==> config.mk <==
export PLATFORM = asap7
export DESIGN_NAME = frame_buf_ring
export DESIGN_NICKNAME = d
export VERILOG_FILES = /design/src/rtl/frame_buf_pkg.sv /design/src/rtl/fb_ring_mem.sv /design/src/rtl/frame_buf_ring.sv
export SDC_FILE = /design/constraint.sdc
export NUM_CORES = 1
export LEC_CHECK = 0
export ABC_AREA = 0
export ABC_CLOCK_PERIOD_IN_PS = 771
export BUFFER_PORTS_ARGS = -buffer_cell BUFx4_ASAP7_75t_R
export CAP_MARGIN = 20
export CORE_MARGIN = 1.2
export CORE_UTILIZATION = 41
export CORNER = WC
export DETAILED_ROUTE_END_ITERATION = 6
export SLEW_MARGIN = 0
export SYNTH_ARGS = -nofsm -noshare
export SYNTH_HDL_FRONTEND = slang
export SYNTH_SLANG_ARGS = --single-unit
==> constraint.sdc <==
# times in ps, capacitances in fF
create_clock -name clk -period 771 [get_ports clk]
set_input_delay 154.2 -clock clk [delete_from_list [all_inputs] [get_ports clk]]
set_output_delay 154.2 -clock clk [all_outputs]
set_load 2 [all_outputs]
==> src/rtl/frame_buf_pkg.sv <==
// frame_buf_pkg: shared definitions for the frame ring buffer.
//   wr_state_t / rd_state_t : write and read FSM state encodings
//   DROP_CNT_W              : width of the dropped-word counter
//   slot_w()                : index width for n entries, never below 1 bit
package frame_buf_pkg;

   typedef enum logic {WR_IDLE = 1'b0, WR_FILL = 1'b1} wr_state_t;
   typedef enum logic {RD_IDLE = 1'b0, RD_READ = 1'b1} rd_state_t;

   localparam int DROP_CNT_W = 16;

   function automatic int slot_w(input int n);
      return (n > 1) ? $clog2(n) : 1;
   endfunction

endpackage

==> src/rtl/fb_ring_mem.sv <==
// fb_ring_mem: simple dual-port RAM, one write port and one registered read
// port on a single clock. The read register clears on reset and holds its
// value on cycles without a read.
//   clk, reset              : clock, synchronous active-high reset (read reg only)
//   wr_en, wr_addr, wr_data : write port
//   rd_en, rd_addr, rd_data : read port, data one cycle after rd_en
module fb_ring_mem #(
   parameter int DATA_WIDTH = 24,
   parameter int DEPTH      = 16,
   parameter int AW         = 4
) (
   input  logic                  clk,
   input  logic                  reset,
   input  logic                  wr_en,
   input  logic [AW-1:0]         wr_addr,
   input  logic [DATA_WIDTH-1:0] wr_data,
   input  logic                  rd_en,
   input  logic [AW-1:0]         rd_addr,
   output logic [DATA_WIDTH-1:0] rd_data
);

   logic [DATA_WIDTH-1:0] mem [DEPTH];

   // Contents are deliberately not reset.
   always_ff @(posedge clk) begin
      if (wr_en) mem[wr_addr] <= wr_data;
   end

   always_ff @(posedge clk) begin
      if (reset)      rd_data <= '0;
      else if (rd_en) rd_data <= mem[rd_addr];
   end

endmodule

==> src/rtl/frame_buf_ring.sv <==
// frame_buf_ring: N-deep frame ring buffer. A producer fills whole frames of
// 2**ADDR_WIDTH words into NUM_BUFS slots; a consumer drains complete frames
// in FIFO order. Writer and reader always work on different slots because the
// slot being filled is never counted in frame_cnt.
//   clk, reset            : clock, synchronous active-high reset
//   wr_en_in, data_in     : write strobe / data, accepted when wr_rdy
//   wr_rdy                : write side ready
//   rd_en_in, rd_rdy      : read strobe, accepted when rd_rdy
//   data_out, rd_valid    : registered read data, valid one cycle after accept
//   frame_cnt             : complete frames not yet fully read
//   drop_cnt, underrun    : statistics, live only with FRAME_BUF_STATS_EN
//                           defined, otherwise tied to 0
module frame_buf_ring
   import frame_buf_pkg::*;
#(
   parameter int DATA_WIDTH = 24,
   parameter int ADDR_WIDTH = 3,
   parameter int NUM_BUFS   = 2
) (
   input  logic                          clk,
   input  logic                          reset,
   input  logic                          wr_en_in,
   input  logic [DATA_WIDTH-1:0]         data_in,
   output logic                          wr_rdy,
   input  logic                          rd_en_in,
   output logic                          rd_rdy,
   output logic [DATA_WIDTH-1:0]         data_out,
   output logic                          rd_valid,
   output logic [$clog2(NUM_BUFS+1)-1:0] frame_cnt,
   output logic [DROP_CNT_W-1:0]         drop_cnt,
   output logic                          underrun
);

   localparam int FRAME_WORDS = 2**ADDR_WIDTH;
   localparam int SLOT_W      = slot_w(NUM_BUFS);
   localparam int CNT_W       = $clog2(NUM_BUFS+1);
   localparam int MEM_DEPTH   = NUM_BUFS*FRAME_WORDS;
   localparam int MEM_AW      = slot_w(MEM_DEPTH);
   localparam logic [SLOT_W-1:0] LAST_SLOT = SLOT_W'(NUM_BUFS-1);
   localparam logic [CNT_W-1:0]  FULL_CNT  = CNT_W'(NUM_BUFS);

   wr_state_t             wr_state;
   rd_state_t             rd_state;
   logic [SLOT_W-1:0]     wr_slot, rd_slot;
   logic [ADDR_WIDTH-1:0] wr_addr, rd_addr;
   logic                  wr_acc, rd_acc, wr_last, rd_last;
   logic [MEM_AW-1:0]     wr_paddr, rd_paddr;

   assign wr_rdy  = !reset && (wr_state == WR_FILL || frame_cnt < FULL_CNT);
   assign rd_rdy  = !reset && (rd_state == RD_READ || frame_cnt != '0);
   assign wr_acc  = wr_en_in && wr_rdy;
   assign rd_acc  = rd_en_in && rd_rdy;
   assign wr_last = wr_acc && (wr_addr == '1);
   assign rd_last = rd_acc && (rd_addr == '1);

   // FRAME_WORDS is a power of two, so slot*FRAME_WORDS+word is a concatenation.
   assign wr_paddr = MEM_AW'({wr_slot, wr_addr});
   assign rd_paddr = MEM_AW'({rd_slot, rd_addr});

   // Write FSM: IDLE takes word 0 of a new frame, FILL the rest. The word
   // address wraps to 0 by itself on the last word.
   always_ff @(posedge clk) begin
      if (reset) begin
         wr_state <= WR_IDLE;
         wr_slot  <= '0;
         wr_addr  <= '0;
      end else if (wr_acc) begin
         wr_addr <= wr_addr + 1'b1;
         if (wr_last) begin
            wr_state <= WR_IDLE;
            wr_slot  <= (wr_slot == LAST_SLOT) ? '0 : wr_slot + 1'b1;
         end else begin
            wr_state <= WR_FILL;
         end
      end
   end

   // Read FSM mirrors the writer on the drain side.
   always_ff @(posedge clk) begin
      if (reset) begin
         rd_state <= RD_IDLE;
         rd_slot  <= '0;
         rd_addr  <= '0;
      end else if (rd_acc) begin
         rd_addr <= rd_addr + 1'b1;
         if (rd_last) begin
            rd_state <= RD_IDLE;
            rd_slot  <= (rd_slot == LAST_SLOT) ? '0 : rd_slot + 1'b1;
         end else begin
            rd_state <= RD_READ;
         end
      end
   end

   // Completion on both sides in one cycle leaves the count unchanged.
   always_ff @(posedge clk) begin
      if (reset)                    frame_cnt <= '0;
      else if (wr_last && !rd_last) frame_cnt <= frame_cnt + 1'b1;
      else if (rd_last && !wr_last) frame_cnt <= frame_cnt - 1'b1;
   end

   always_ff @(posedge clk) begin
      if (reset) rd_valid <= 1'b0;
      else       rd_valid <= rd_acc;
   end

   fb_ring_mem #(
      .DATA_WIDTH (DATA_WIDTH),
      .DEPTH      (MEM_DEPTH),
      .AW         (MEM_AW)
   ) u_mem (
      .clk     (clk),
      .reset   (reset),
      .wr_en   (wr_acc),
      .wr_addr (wr_paddr),
      .wr_data (data_in),
      .rd_en   (rd_acc),
      .rd_addr (rd_paddr),
      .rd_data (data_out)
   );

`ifdef FRAME_BUF_STATS_EN
   logic [DROP_CNT_W-1:0] drop_q;
   logic                  underrun_q;

   always_ff @(posedge clk) begin
      if (reset) begin
         drop_q     <= '0;
         underrun_q <= 1'b0;
      end else begin
         if (wr_en_in && !wr_rdy && drop_q != '1) drop_q <= drop_q + 1'b1;
         if (rd_en_in && !rd_rdy)                 underrun_q <= 1'b1;
      end
   end

   assign drop_cnt = drop_q;
   assign underrun = underrun_q;
`else
   assign drop_cnt = '0;
   assign underrun = 1'b0;
`endif

endmodule
# Word-level counts from Yosys, hierarchy flattened
# Memories as Yosys holds them, arrays and structs flattened. A register that Yosys moved wholly into a read port is not among the register bits.
# Index checks and enable logic that the tools add are counted.
[word_totals]
memories = 1
register_bits = 13
ramBits = 384
output_inout_bits = 46
wordCells = 43
[classes]
eq_ne = 2
reduce_logical = 17
add_sub_neg = 6
muxes = 8
order_cmp = 1
[memory_table]
columns = ["name", "words", "word_bits", "rd", "rd_ports_with_merged_regs", "write_ports", "line", "text"]
rows = [
  ["u_mem.mem", 16, 24, 1, 1, 1, "fb_ring_mem.sv:22", "logic [DATA_WIDTH-1:0] mem [DEPTH];"],
]
[ops]
columns = ["cell", "n"]
rows = [
  ["$logic_and 1x1->1", 8],
  ["$add 3x1->3 const B", 2],
  ["$eq 3x3->1 const B", 2],
  ["$mux 1", 6],
  ["$mux 2", 2],
  ["$reduce_and 2->1", 2],
  ["$reduce_bool 2->1", 2],
  ["$logic_not 1->1", 3],
  ["$add 1x1->1 const B", 2],
  ["$add 2x1->2 const B", 1],
  ["$logic_or 1x1->1", 2],
  ["$lt 2x2->1 const B", 1],
  ["$sub 2x1->2 const B", 1],
]

# Logic depth before layout (Yosys ltp)
# Gate-level depths: netlist (run 1).
[depth]
ltp_word = 9
mapped_depth = 8
ltp_nobuf = 6

# Hierarchy
# From an unflattened synthesis (run 1), not the netlist that was laid out.
[hier_totals]
cells_unflattened = 2162
area_unflattened_um2 = 275.066
[by_module_without_submodules]
columns = ["module", "area_each_um2", "cells_each", "instances", "seq_area_each_um2"]
rows = [
  ["fb_ring_mem", 264.277, 2069, 1, 118.973],
  ["frame_buf_ring", 10.789, 93, 1, 3.791],
]

# Worst setup path before layout (run 1)
# Ideal clock, no wire load.
[synth_timing]
path_kind = "input to register"
start = "input port reset"
end = "memory u_mem.mem[0][10]"
required_ps = 742.2
slack_ps = 310.4
n_path_buf = 3
setup_time_ps = 28.8
path_stages = 7
t_arrival_ps = 431.8
path_cell_list = "INVx2 -> OA211x2 -> BUFx3 -> AND5x1 -> BUFx3 -> BUFx3 -> AO21x1"
[synth_between]
elab_chain_len = 5
[synth_rtl]
columns = ["element", "line", "text"]
rows = [
  ["start, declared", "frame_buf_ring.sv:21", "input logic reset,"],
  ["$logic_not 1->1", "frame_buf_ring.sv:49", "assign wr_rdy = !reset && (wr_state == WR_FILL || frame_cnt < FULL_CNT);"],
  ["$logic_and 1x1->1", "frame_buf_ring.sv:49", ""],
  ["$logic_and 1x1->1", "frame_buf_ring.sv:51", "assign wr_acc = wr_en_in && wr_rdy;"],
  ["$mux 1", "fb_ring_mem.sv:26", "if (wr_en) mem[wr_addr] <= wr_data;"],
  ["$mux 1 (implied by the code)", "fb_ring_mem.sv:26", ""],
  ["end, declared", "fb_ring_mem.sv:22", ""],
]
# Every way passes these cells.

==> results of run 1 <==
-- layout by cell type, fill, tap and decap left out, drive strengths merged, types with 5 or more instances in the layout --
master / count
DFFHQN: 421
NAND2: 307
AO21: 300
OA21: 248
NOR2: 151
AND2: 143
BUF: 138
INV: 91
OA211: 45
AO221: 44
OR3: 26
OAI22: 19
AOI22: 18
OR2: 18
TIELO: 17
AND3: 15
OAI21: 13
OR4: 8
AND4: 7
XNOR2: 6
AND5: 5
-- metrics by stage --
step	worst slack, ps	area, µm²	utilization [%]
2_1_floorplan	310	280	-
3_3_place_gp	159	278	41.2
3_5_place_dp	157	278	41.2
4_1_cts	202	288	42.7
5_1_grt	180	288	42.7
6_report	194	288	42.7
-- metal layers --
layer  wire [µm]  part of all wire, %  GRT usage [%]
M7             0                    0              0
M6             0                    0              0
M5           128                  2.0           1.27
M4           411                  6.5           1.32
M3          3160                   50           19.7
M2          2600                   41           21.7
-- synthesized netlist by cell type, types with 2 or more instances --
master / number / area (µm²)
AOI22x1: 18 / 2.62
XNOR2x2: 6 / 0.962
AO21x1: 300 / 26.2
AOI21x1: 4 / 0.467
OAI21x1: 13 / 1.52
OR4x1: 4 / 0.408
OR2x2: 18 / 1.57
AND2x2: 143 / 12.5
OA21x2: 248 / 25.3
BUFx12f: 12 / 3.15
AND4x1: 7 / 0.714
OA33x2: 4 / 0.583
AO33x2: 4 / 0.583
NOR2x1: 151 / 13.2
BUFx3: 29 / 2.54
BUFx4f: 4 / 0.467
DFFHQNx1: 421 / 123
AO221x1: 44 / 6.42
AO22x1: 4 / 0.525
NAND2x1: 307 / 26.9
INVx1: 83 / 3.63
BUFx2: 151 / 11.0
OR3x1: 26 / 2.27
BUFx6f: 6 / 0.875
NAND3x1: 2 / 0.321
AND5x1: 5 / 0.583
OAI22x1: 19 / 2.77
OA211x2: 45 / 5.25
AND3x1: 15 / 1.31
OR4x2: 4 / 0.467
-- area by class of cell --
| type | count | area [µm²] |
|---|---|---|
| fillers | 3246 | 386 |
| multi-input cells | 1395 | 134 |
| flip-flops and latches | 421 | 123 |
| repair buffers | 99 | 9.56 |
| clock buffers | 39 | 9.43 |
| well taps | 241 | 7.03 |
| inverters | 85 | 3.86 |
| tie cells | 17 | 0.744 |
| clock inverters | 6 | 0.539 |
-- worst max-delay path, stage by stage, from the launching register on --
cell and delay (ps):
DFFHQNx3 159, INVx4 91, BUFx6f 87, AO21x1 55
AO221x1 49, OAI22x1 21, AO21x1 42
-- worst max-delay path by stage --
stage / to / slack [ps] / cells past startpoint
floorplan: u_mem.mem[0][10] / 310 / 7
global placement: u_mem.mem[6][23] / 159 / 6
detailed placement: u_mem.mem[6][1] / 157 / 6
CTS: u_mem.rd_data[15] / 202 / 6
global route: u_mem.rd_data[15] / 180 / 6
finish: u_mem.rd_data[15] / 194 / 6
-- registers in the layout, indices dropped and copies added (netlist names) --
name and flops:
wr_state 1, wr_addr 3, u_mem.rd_data 24, rd_addr 3, frame_cnt 2, u_mem.mem 384
rd_slot 1, rd_valid 1, rd_state 1, wr_slot 1
-- cells by family after synthesis --
group / Yosys count / share of synthesized area (%)
xor gates and xnor gates: 6 / 0.345
other: 1 / 0.0157
and+or+nand+nor: 683 / 21.6
buffers and inverters: 289 / 7.89
DFF: 421 / 44.0
AOI/OAI and AO/OA: 706 / 26.1
-- power by group through the flow --
| stage | Sequential, µW | Combinational, µW | Clock, µW |
|---|---|---|---|
| floorplan | 618 | 129 | 0 |
| global placement | 621 | 137 | 0 |
| detailed placement | 621 | 138 | 0 |
| CTS | 606 | 139 | 383 |
| global route | 608 | 146 | 398 |
| finish | 605 | 140 | 379 |
==> impl_metrics.env, run 1 <==
export IMPL_min_from="reset"
export IMPL_skew_ps=15.6
export IMPL_final_cell_count_no_fill=2303
export IMPL_yosys_warnings=1
export IMPL_cellLeakagePower_uw=3.77
export IMPL_num_antenna_cells=0
export IMPL_ys_seq_area_share_pct=44.0
export IMPL_die_h_um=28.5
export IMPL_cts_buffers=25
export IMPL_critPathArrivalTime_ps=701
export IMPL_pwr_share_clk_pct=33.7
export IMPL_cts_resized=0
export IMPL_rows=96
export IMPL_drive_gt1_share_pct=30.4
export IMPL_die_area_um2=812
export IMPL_synth_area_um2=279
export IMPL_placedCellCount=2258
export IMPL_nets=2072
export IMPL_die_x_um=28.5
export IMPL_end_kind="flop"
export IMPL_pwr_share_comb_pct=12.4
export IMPL_critPathLaunch="rd_addr[0]"
export IMPL_grt_overflow_total=0
export IMPL_whs_endpoint="rd_state"
export IMPL_powerDensity_nw_per_um2=3900
export IMPL_drc=0
export IMPL_finalHoldViolCount=0
export IMPL_pin_count=74
export IMPL_grt_max_degree=74
export IMPL_ant_nets=0
export IMPL_io_buffers=56
export IMPL_synth_area_per_cell_um2=0.133
export IMPL_dr_pass1_iters=4
export IMPL_synth_cells=2106
export IMPL_grtUsageTotal_pct=9.12
export IMPL_cts_buffer_depth=3
export IMPL_routabilityCongestion=0.542
export IMPL_cts_setup_buffers=0
export IMPL_cts_tree="done"
export IMPL_switching_power_uw=257
export IMPL_critPathMaxFanout=73
export IMPL_hp_class="input port to flop"
export IMPL_ctsHoldBuffers=0
export IMPL_slew_violations=0
export IMPL_rsz0062_at_grt="false"
export IMPL_root_buffer="BUFx8"
export IMPL_synth_seq_cells=421
export IMPL_r2r_slack_ps=194
export IMPL_max_freq_mhz=1730
export IMPL_initial_core_util_pct=41.4
export IMPL_worstMarginPinSlew_ps=282
export IMPL_worstPathRequired_ps=895
export IMPL_peakVddDrop_mv=2.01
export IMPL_drt_wl_total_mm=6.30
export IMPL_grt_pass1_wl_mm=9.34
export IMPL_p_int_uw=864
export IMPL_reg2reg_to="u_mem.rd_data[15]"
export IMPL_dp_hpwl_mm=3.64
export IMPL_hold_depth=2
export IMPL_holdWs_ps=62.7
export IMPL_rr_worst_depth=6
export IMPL_r2r_start="rd_addr[0]"
export IMPL_start_kind="flop"
export IMPL_power_frac_seq_pct=53.9
export IMPL_tns_ps=0
export IMPL_ys_types=39
export IMPL_insertion_delay_ps=139
export IMPL_status="finished clean"
export IMPL_async_reset_ff_share_pct=0
export IMPL_coreArea_um2=675
export IMPL_drt_iter0_markers=460
export IMPL_area_delta_synth_final_pct=3.29
export IMPL_vias=17883
export IMPL_vias_per_cell=7.77
export IMPL_crit_type="flop to flop"
export IMPL_slew_headroom_pct=11.9
export IMPL_path_clk_slew_ps=24
export IMPL_setup_violations=0
export IMPL_fin_crit_ps=577
export IMPL_grt_pass1_vias=16020
export IMPL_finalPower_uw=1120
export IMPL_clock_sinks=421
export IMPL_wl_per_cell_um=2.74
export IMPL_htree_num_levels=1
export IMPL_switching_share_pct=22.8
export IMPL_synth_ff_type="DFFHQNx1"
export IMPL_fin_crit_sh_pct=74.9
export IMPL_max_cap_violations=0
Power figures use the tool's default switching activity.
==> run 2, diff against run 1 <==
- ABC_CLOCK_PERIOD_IN_PS: 771 -> 560
- clock period: 771 -> 560 ps (I/O delays scaled with it)
==> run 2 against run 1 <==
Against the previous run:
- sequential power increased by 38%
- cell count up 0.30%
- via count up 1.4%
- critical path depth fell by 3
- utilization increased by 0.47 points
- register-to-register slack worse by 120 ps
- first-iteration DRC count down 36%
- die area is the same
- wire length shrank 2.0%
- worst setup slack got worse by 150 ps
- hold slack lost 31 ps
- total power grew 42%
==> impl_metrics.env, run 2 (synthesized netlist as in run 1, its figures left out) <==
export IMPL_cts_setup_buffers=0
export IMPL_initial_core_util_pct=41.4
export IMPL_max_cap_violations=0
export IMPL_peakVddDrop_mv=2.81
export IMPL_htree_num_levels=1
export IMPL_root_buffer="BUFx8"
export IMPL_routabilityCongestion=0.541
export IMPL_rows=96
export IMPL_coreArea_um2=675
export IMPL_grtUsageTotal_pct=8.96
export IMPL_critPathLaunch="frame_cnt[1]"
export IMPL_insertion_delay_ps=140
export IMPL_cts_buffers=25
export IMPL_die_x_um=28.5
export IMPL_setup_worst_path_end="rd_rdy"
export IMPL_vias=18125
export IMPL_status="finished clean"
export IMPL_finalHoldViolCount=0
export IMPL_rr_worst_depth=6
export IMPL_tns_ps=0
export IMPL_clock_sinks=421
export IMPL_drt_wl_total_mm=6.18
export IMPL_ant_nets=0
export IMPL_grt_busiest_layer="M2"
export IMPL_drc=0
export IMPL_reg2reg_to="u_mem.rd_data[12]"
export IMPL_rsz0062_at_grt="false"
export IMPL_drt_iter0_markers=295
export IMPL_slew_violations=0
export IMPL_reg_top3="u_mem.mem x384, u_mem.rd_data x24"
export IMPL_grt_pass1_wl_mm=9.21
export IMPL_area_delta_synth_final_pct=4.42
export IMPL_die_h_um=28.5
export IMPL_r2r_start="rd_addr[0]"
export IMPL_grt_pass1_vias=16198
export IMPL_num_antenna_cells=0
export IMPL_grt_overflow_total=0
export IMPL_pwr_share_comb_pct=12.0
export IMPL_cts_resized=0
export IMPL_worstMarginPinSlew_ps=254
export IMPL_filler_cell_count=3238
export IMPL_die_area_um2=812
export IMPL_cts_tree="done"
export IMPL_fin_crit_ps=515
export IMPL_holdWs_ps=31.6
export IMPL_powerDensity_nw_per_um2=5480
export IMPL_crit_type="flop to primary output"
export IMPL_nets=2079
export IMPL_cts_buffer_depth=3
export IMPL_critPathMaxFanout=6
export IMPL_dp_hpwl_mm=3.58
export IMPL_hp_class="input port to flop"
export IMPL_crit_family="flip-flops"
export IMPL_path_buf_inv=1
export IMPL_p_int_uw=1230
export IMPL_drive_gt1_share_pct=30.6
export IMPL_switching_power_uw=358
export IMPL_critPathArrivalTime_ps=403
export IMPL_power_frac_seq_pct=52.2
export IMPL_gr_usage_m3_pct=18.9
export IMPL_pin_count=74
export IMPL_r2r_slack_ps=74
export IMPL_slew_headroom_pct=20.6
export IMPL_path_clk_slew_ps=25
export IMPL_skew_ps=17.3
export IMPL_worstPathRequired_ps=448
export IMPL_top_register="u_mem.mem"
export IMPL_final_util_pct=43.2
export IMPL_grt_use_m2_pct=21.8
export IMPL_end_kind="primary output"
export IMPL_io_buffers=56
export IMPL_crit_cells=3
export IMPL_fin_crit_sh_pct=91.9
export IMPL_max_freq_mhz=1940
export IMPL_slowest_stage="DFFHQNx1"
export IMPL_use_m4_pct=1.32
export IMPL_start_kind="flop"
export IMPL_vias_per_cell=7.85
export IMPL_setup_violations=0
export IMPL_switching_share_pct=22.4
export IMPL_ctsHoldBuffers=0
export IMPL_wl_per_cell_um=2.67
export IMPL_dr_pass1_iters=4
export IMPL_final_common_cell="DFFHQNx1"
export IMPL_cellLeakagePower_uw=3.87
export IMPL_slowest_delay_ps=121
export IMPL_largest_reg_flops=384
export IMPL_grt_max_degree=58
export IMPL_crit_path_cell_trace="NAND3x1 -> AND2x2 -> BUFx4"
export IMPL_final_cell_mix="419 x DFFHQNx1, 307 x NAND2x1, 299 x AO21x1, 248 x OA21x2, 151 x NOR2x1"
export IMPL_pwr_share_clk_pct=35.9
-- run 2: power groups by stage --
stage / clock network, µW / registers, µW / logic (µW)
finish: 573 / 833 / 191
global route: 597 / 836 / 200
CTS: 578 / 833 / 191
detailed placement: 0 / 855 / 190
global placement: 0 / 854 / 188
floorplan: 0 / 851 / 177
-- run 2: how the worst min path moves through the flow --
stage                        start    endpoint  slack, ps  cells past startpoint
after floorplan           rd_state    rd_state         89                      1
after global placement    rd_state    rd_state         93                      1
after detailed placement  rd_state    rd_state         92                      1
after CTS                    reset  rd_addr[1]         27                      3
after global routing         reset  rd_addr[1]         26                      3
final                        reset  rd_addr[1]         32                      3
-- run 2: final cells by class --
| cell class | instances | area (µm²) | share of cell area, % |
|---|---|---|---|
| clock inverter | 5 | 0.889 | 0.305 |
| tap | 241 | 7.03 | 2.41 |
| tie | 17 | 0.744 | 0.255 |
| multi-input combinational | 1395 | 134 | 46.1 |
| timing repair buffer | 106 | 11.1 | 3.80 |
| sequential | 421 | 123 | 42.1 |
| inverter | 85 | 3.86 | 1.33 |
| clock buffer | 40 | 10.7 | 3.69 |
-- run 2: through the flow --
stage	instances	power [µW]	instance area, µm²	setup WS [ps]
6_report	2310	1600	291	45.3
5_1_grt	2310	1630	291	28.4
4_1_cts	2310	1600	291	41.6
3_5_place_dp	2265	1040	280	76.0
3_3_place_gp	2265	1040	280	76.6
2_1_floorplan	2122	1030	280	133
-- run 2: per-layer routing --
metal	vias up	wire length, µm
M2	10254	2580
M1	6916	-
M6	0	0
M3	835	3030
M7	-	0
M5	0	127
M4	120	436
-- run 2: worst min-delay path: cells and delay by family --
kind | cells | cell delay [ps]
buffers and inverters | 2 | 48
and+or+nand+nor | 1 | 28
==> run 3, diff against run 2 <==
- MAX_ROUTING_LAYER: default -> M5
- PLACE_DENSITY: default -> 0.59
==> run 3 against run 2 <==
Against the previous run:
- highest routed layer unchanged
- clock skew down 1.3 ps
- clock power down 3%
- via count is 0.94% lower
- critical endpoint is now u_mem.rd_data[1]
- register-to-register slack lost 27 ps
- largest cell class unchanged
==> impl_metrics.env, run 3 (synthesized netlist as in run 1, its figures left out) <==
export IMPL_routabilityCongestion=0.597
export IMPL_rows=96
export IMPL_drt_wl_total_mm=6.35
export IMPL_drive_gt1_share_pct=30.8
export IMPL_slew_violations=0
export IMPL_start_kind="flop"
export IMPL_io_buffers=56
export IMPL_drc=0
export IMPL_coreArea_um2=675
export IMPL_worstMarginPinSlew_ps=253
export IMPL_status="finished clean"
export IMPL_crit_path_cell_trace="INVx1 -> AND2x2 -> AO221x1 -> OA33x2 -> OAI21x1"
export IMPL_finalHoldViolCount=0
export IMPL_worstPathRequired_ps=683
export IMPL_vias=17955
export IMPL_rsz0062_at_grt="false"
export IMPL_holdWs_ps=33.8
export IMPL_grtUsageTotal_pct=12.0
export IMPL_fin_crit_ps=514
export IMPL_cts_resized=0
export IMPL_crit_cells=5
export IMPL_gr_usage_m3_pct=19.7
export IMPL_top_register="u_mem.mem"
export IMPL_crit_family="compound AO/OA/AOI/OAI gates"
export IMPL_cts_tree="done"
export IMPL_insertion_delay_ps=138
export IMPL_hp_class="input port to flop"
export IMPL_grt_max_degree=73
export IMPL_dr_pass1_iters=4
export IMPL_final_cell_count_no_fill=2314
export IMPL_placedCellCount=2270
export IMPL_tns_ps=0
export IMPL_max_freq_mhz=1950
export IMPL_wl_per_cell_um=2.74
export IMPL_drt_iter0_markers=397
export IMPL_hold_depth=3
export IMPL_critPathArrivalTime_ps=637
export IMPL_cellLeakagePower_uw=3.86
export IMPL_nets=2084
export IMPL_grt_pass1_vias=15987
export IMPL_pin_count=74
export IMPL_root_buffer="BUFx8"
export IMPL_dp_slack_ps=64.2
export IMPL_crit_type="flop to flop"
export IMPL_dp_hpwl_mm=3.80
export IMPL_path_buf_inv=1
export IMPL_seqCellArea_um2=123
export IMPL_slowest_stage="AND2x2"
export IMPL_final_cell_mix="419 x DFFHQNx1, 307 x NAND2x1, 299 x AO21x1, 248 x OA21x2, 151 x NOR2x1"
export IMPL_area_delta_synth_final_pct=4.28
export IMPL_setup_ws_ps=46.0
export IMPL_grt_use_m2_pct=22.4
export IMPL_rr_worst_depth=5
export IMPL_end_kind="flop"
export IMPL_max_cap_violations=0
export IMPL_ant_nets=0
export IMPL_largest_reg_flops=384
export IMPL_slew_headroom_pct=20.9
export IMPL_die_h_um=28.5
export IMPL_fin_crit_sh_pct=91.8
export IMPL_cts_buffers=25
export IMPL_filler_cell_count=3265
export IMPL_htree_num_levels=1
export IMPL_initial_core_util_pct=41.4
export IMPL_use_m4_pct=1.22
export IMPL_reg_top3="u_mem.mem x384, u_mem.rd_data x24"
export IMPL_peakVddDrop_mv=2.40
export IMPL_die_x_um=28.5
export IMPL_cts_buffer_depth=3
export IMPL_slowest_delay_ps=138
export IMPL_powerDensity_nw_per_um2=5430
export IMPL_grt_pass1_wl_mm=9.39
export IMPL_grt_busiest_layer="M2"
export IMPL_setup_violations=0
export IMPL_cts_setup_buffers=0
export IMPL_die_area_um2=812
export IMPL_clock_sinks=421
export IMPL_critPathMaxFanout=33
export IMPL_final_util_pct=43.1
export IMPL_num_antenna_cells=0
export IMPL_path_clk_slew_ps=28
export IMPL_multi_input_area_um2=134
export IMPL_vias_per_cell=7.76
export IMPL_ctsHoldBuffers=0
export IMPL_final_common_cell="DFFHQNx1"
export IMPL_grt_overflow_total=0
export IMPL_r2r_slack_ps=46
export IMPL_skew_ps=15.9
[run 3: layer usage]
metal / vias up / wire (µm)
M6: 0 / 0
M1: 6925 / -
M4: 106 / 395
M7: - / 0
M3: 692 / 3180
M2: 10232 / 2670
M5: 0 / 105
[run 3: report_power, final]
| group | internal [µW] | leakage, µW | switching (µW) |
|---|---|---|---|
| Clock | 306 | 0.227 | 248 |
| Sequential | 791 | 1.36 | 40.2 |
| Combinational | 122 | 2.27 | 68.3 |
| Total | 1220 | 3.86 | 357 |
[run 3: area by class of cell]
cell class | count | area share (%)
Clock inverter | 4 | 0.195
Inverter | 85 | 1.33
Tap cell | 241 | 2.41
Timing Repair Buffer | 111 | 3.90
Tie cell | 17 | 0.256
Clock buffer | 40 | 3.57
Multi-Input combinational cell | 1395 | 46.1
Sequential cell | 421 | 42.2
[run 3: final timing paths]
check,start,end
setup / recovery,rd_addr[2],u_mem.rd_data[1]
hold / removal,reset,u_mem.rd_data[1]
setup reg to reg,rd_addr[2],u_mem.rd_data[1]
hold reg to reg,rd_state,rd_state
[run 3: stage by stage]
step           power, µW  cell area [µm²]
3_3_place_gp        1050              280
4_1_cts             1590              291
3_5_place_dp        1050              280
6_report            1580              291
2_1_floorplan       1030              280
5_1_grt             1620              291
[run 3: worst reg2reg max path, delay by kind of cell, from the launching register on]
kind,cells,stage delay [ps]
and+or+nand+nor,1,138
DFF,1,137
AOI/OAI and AO/OA,3,187
buffers and inverters,1,41
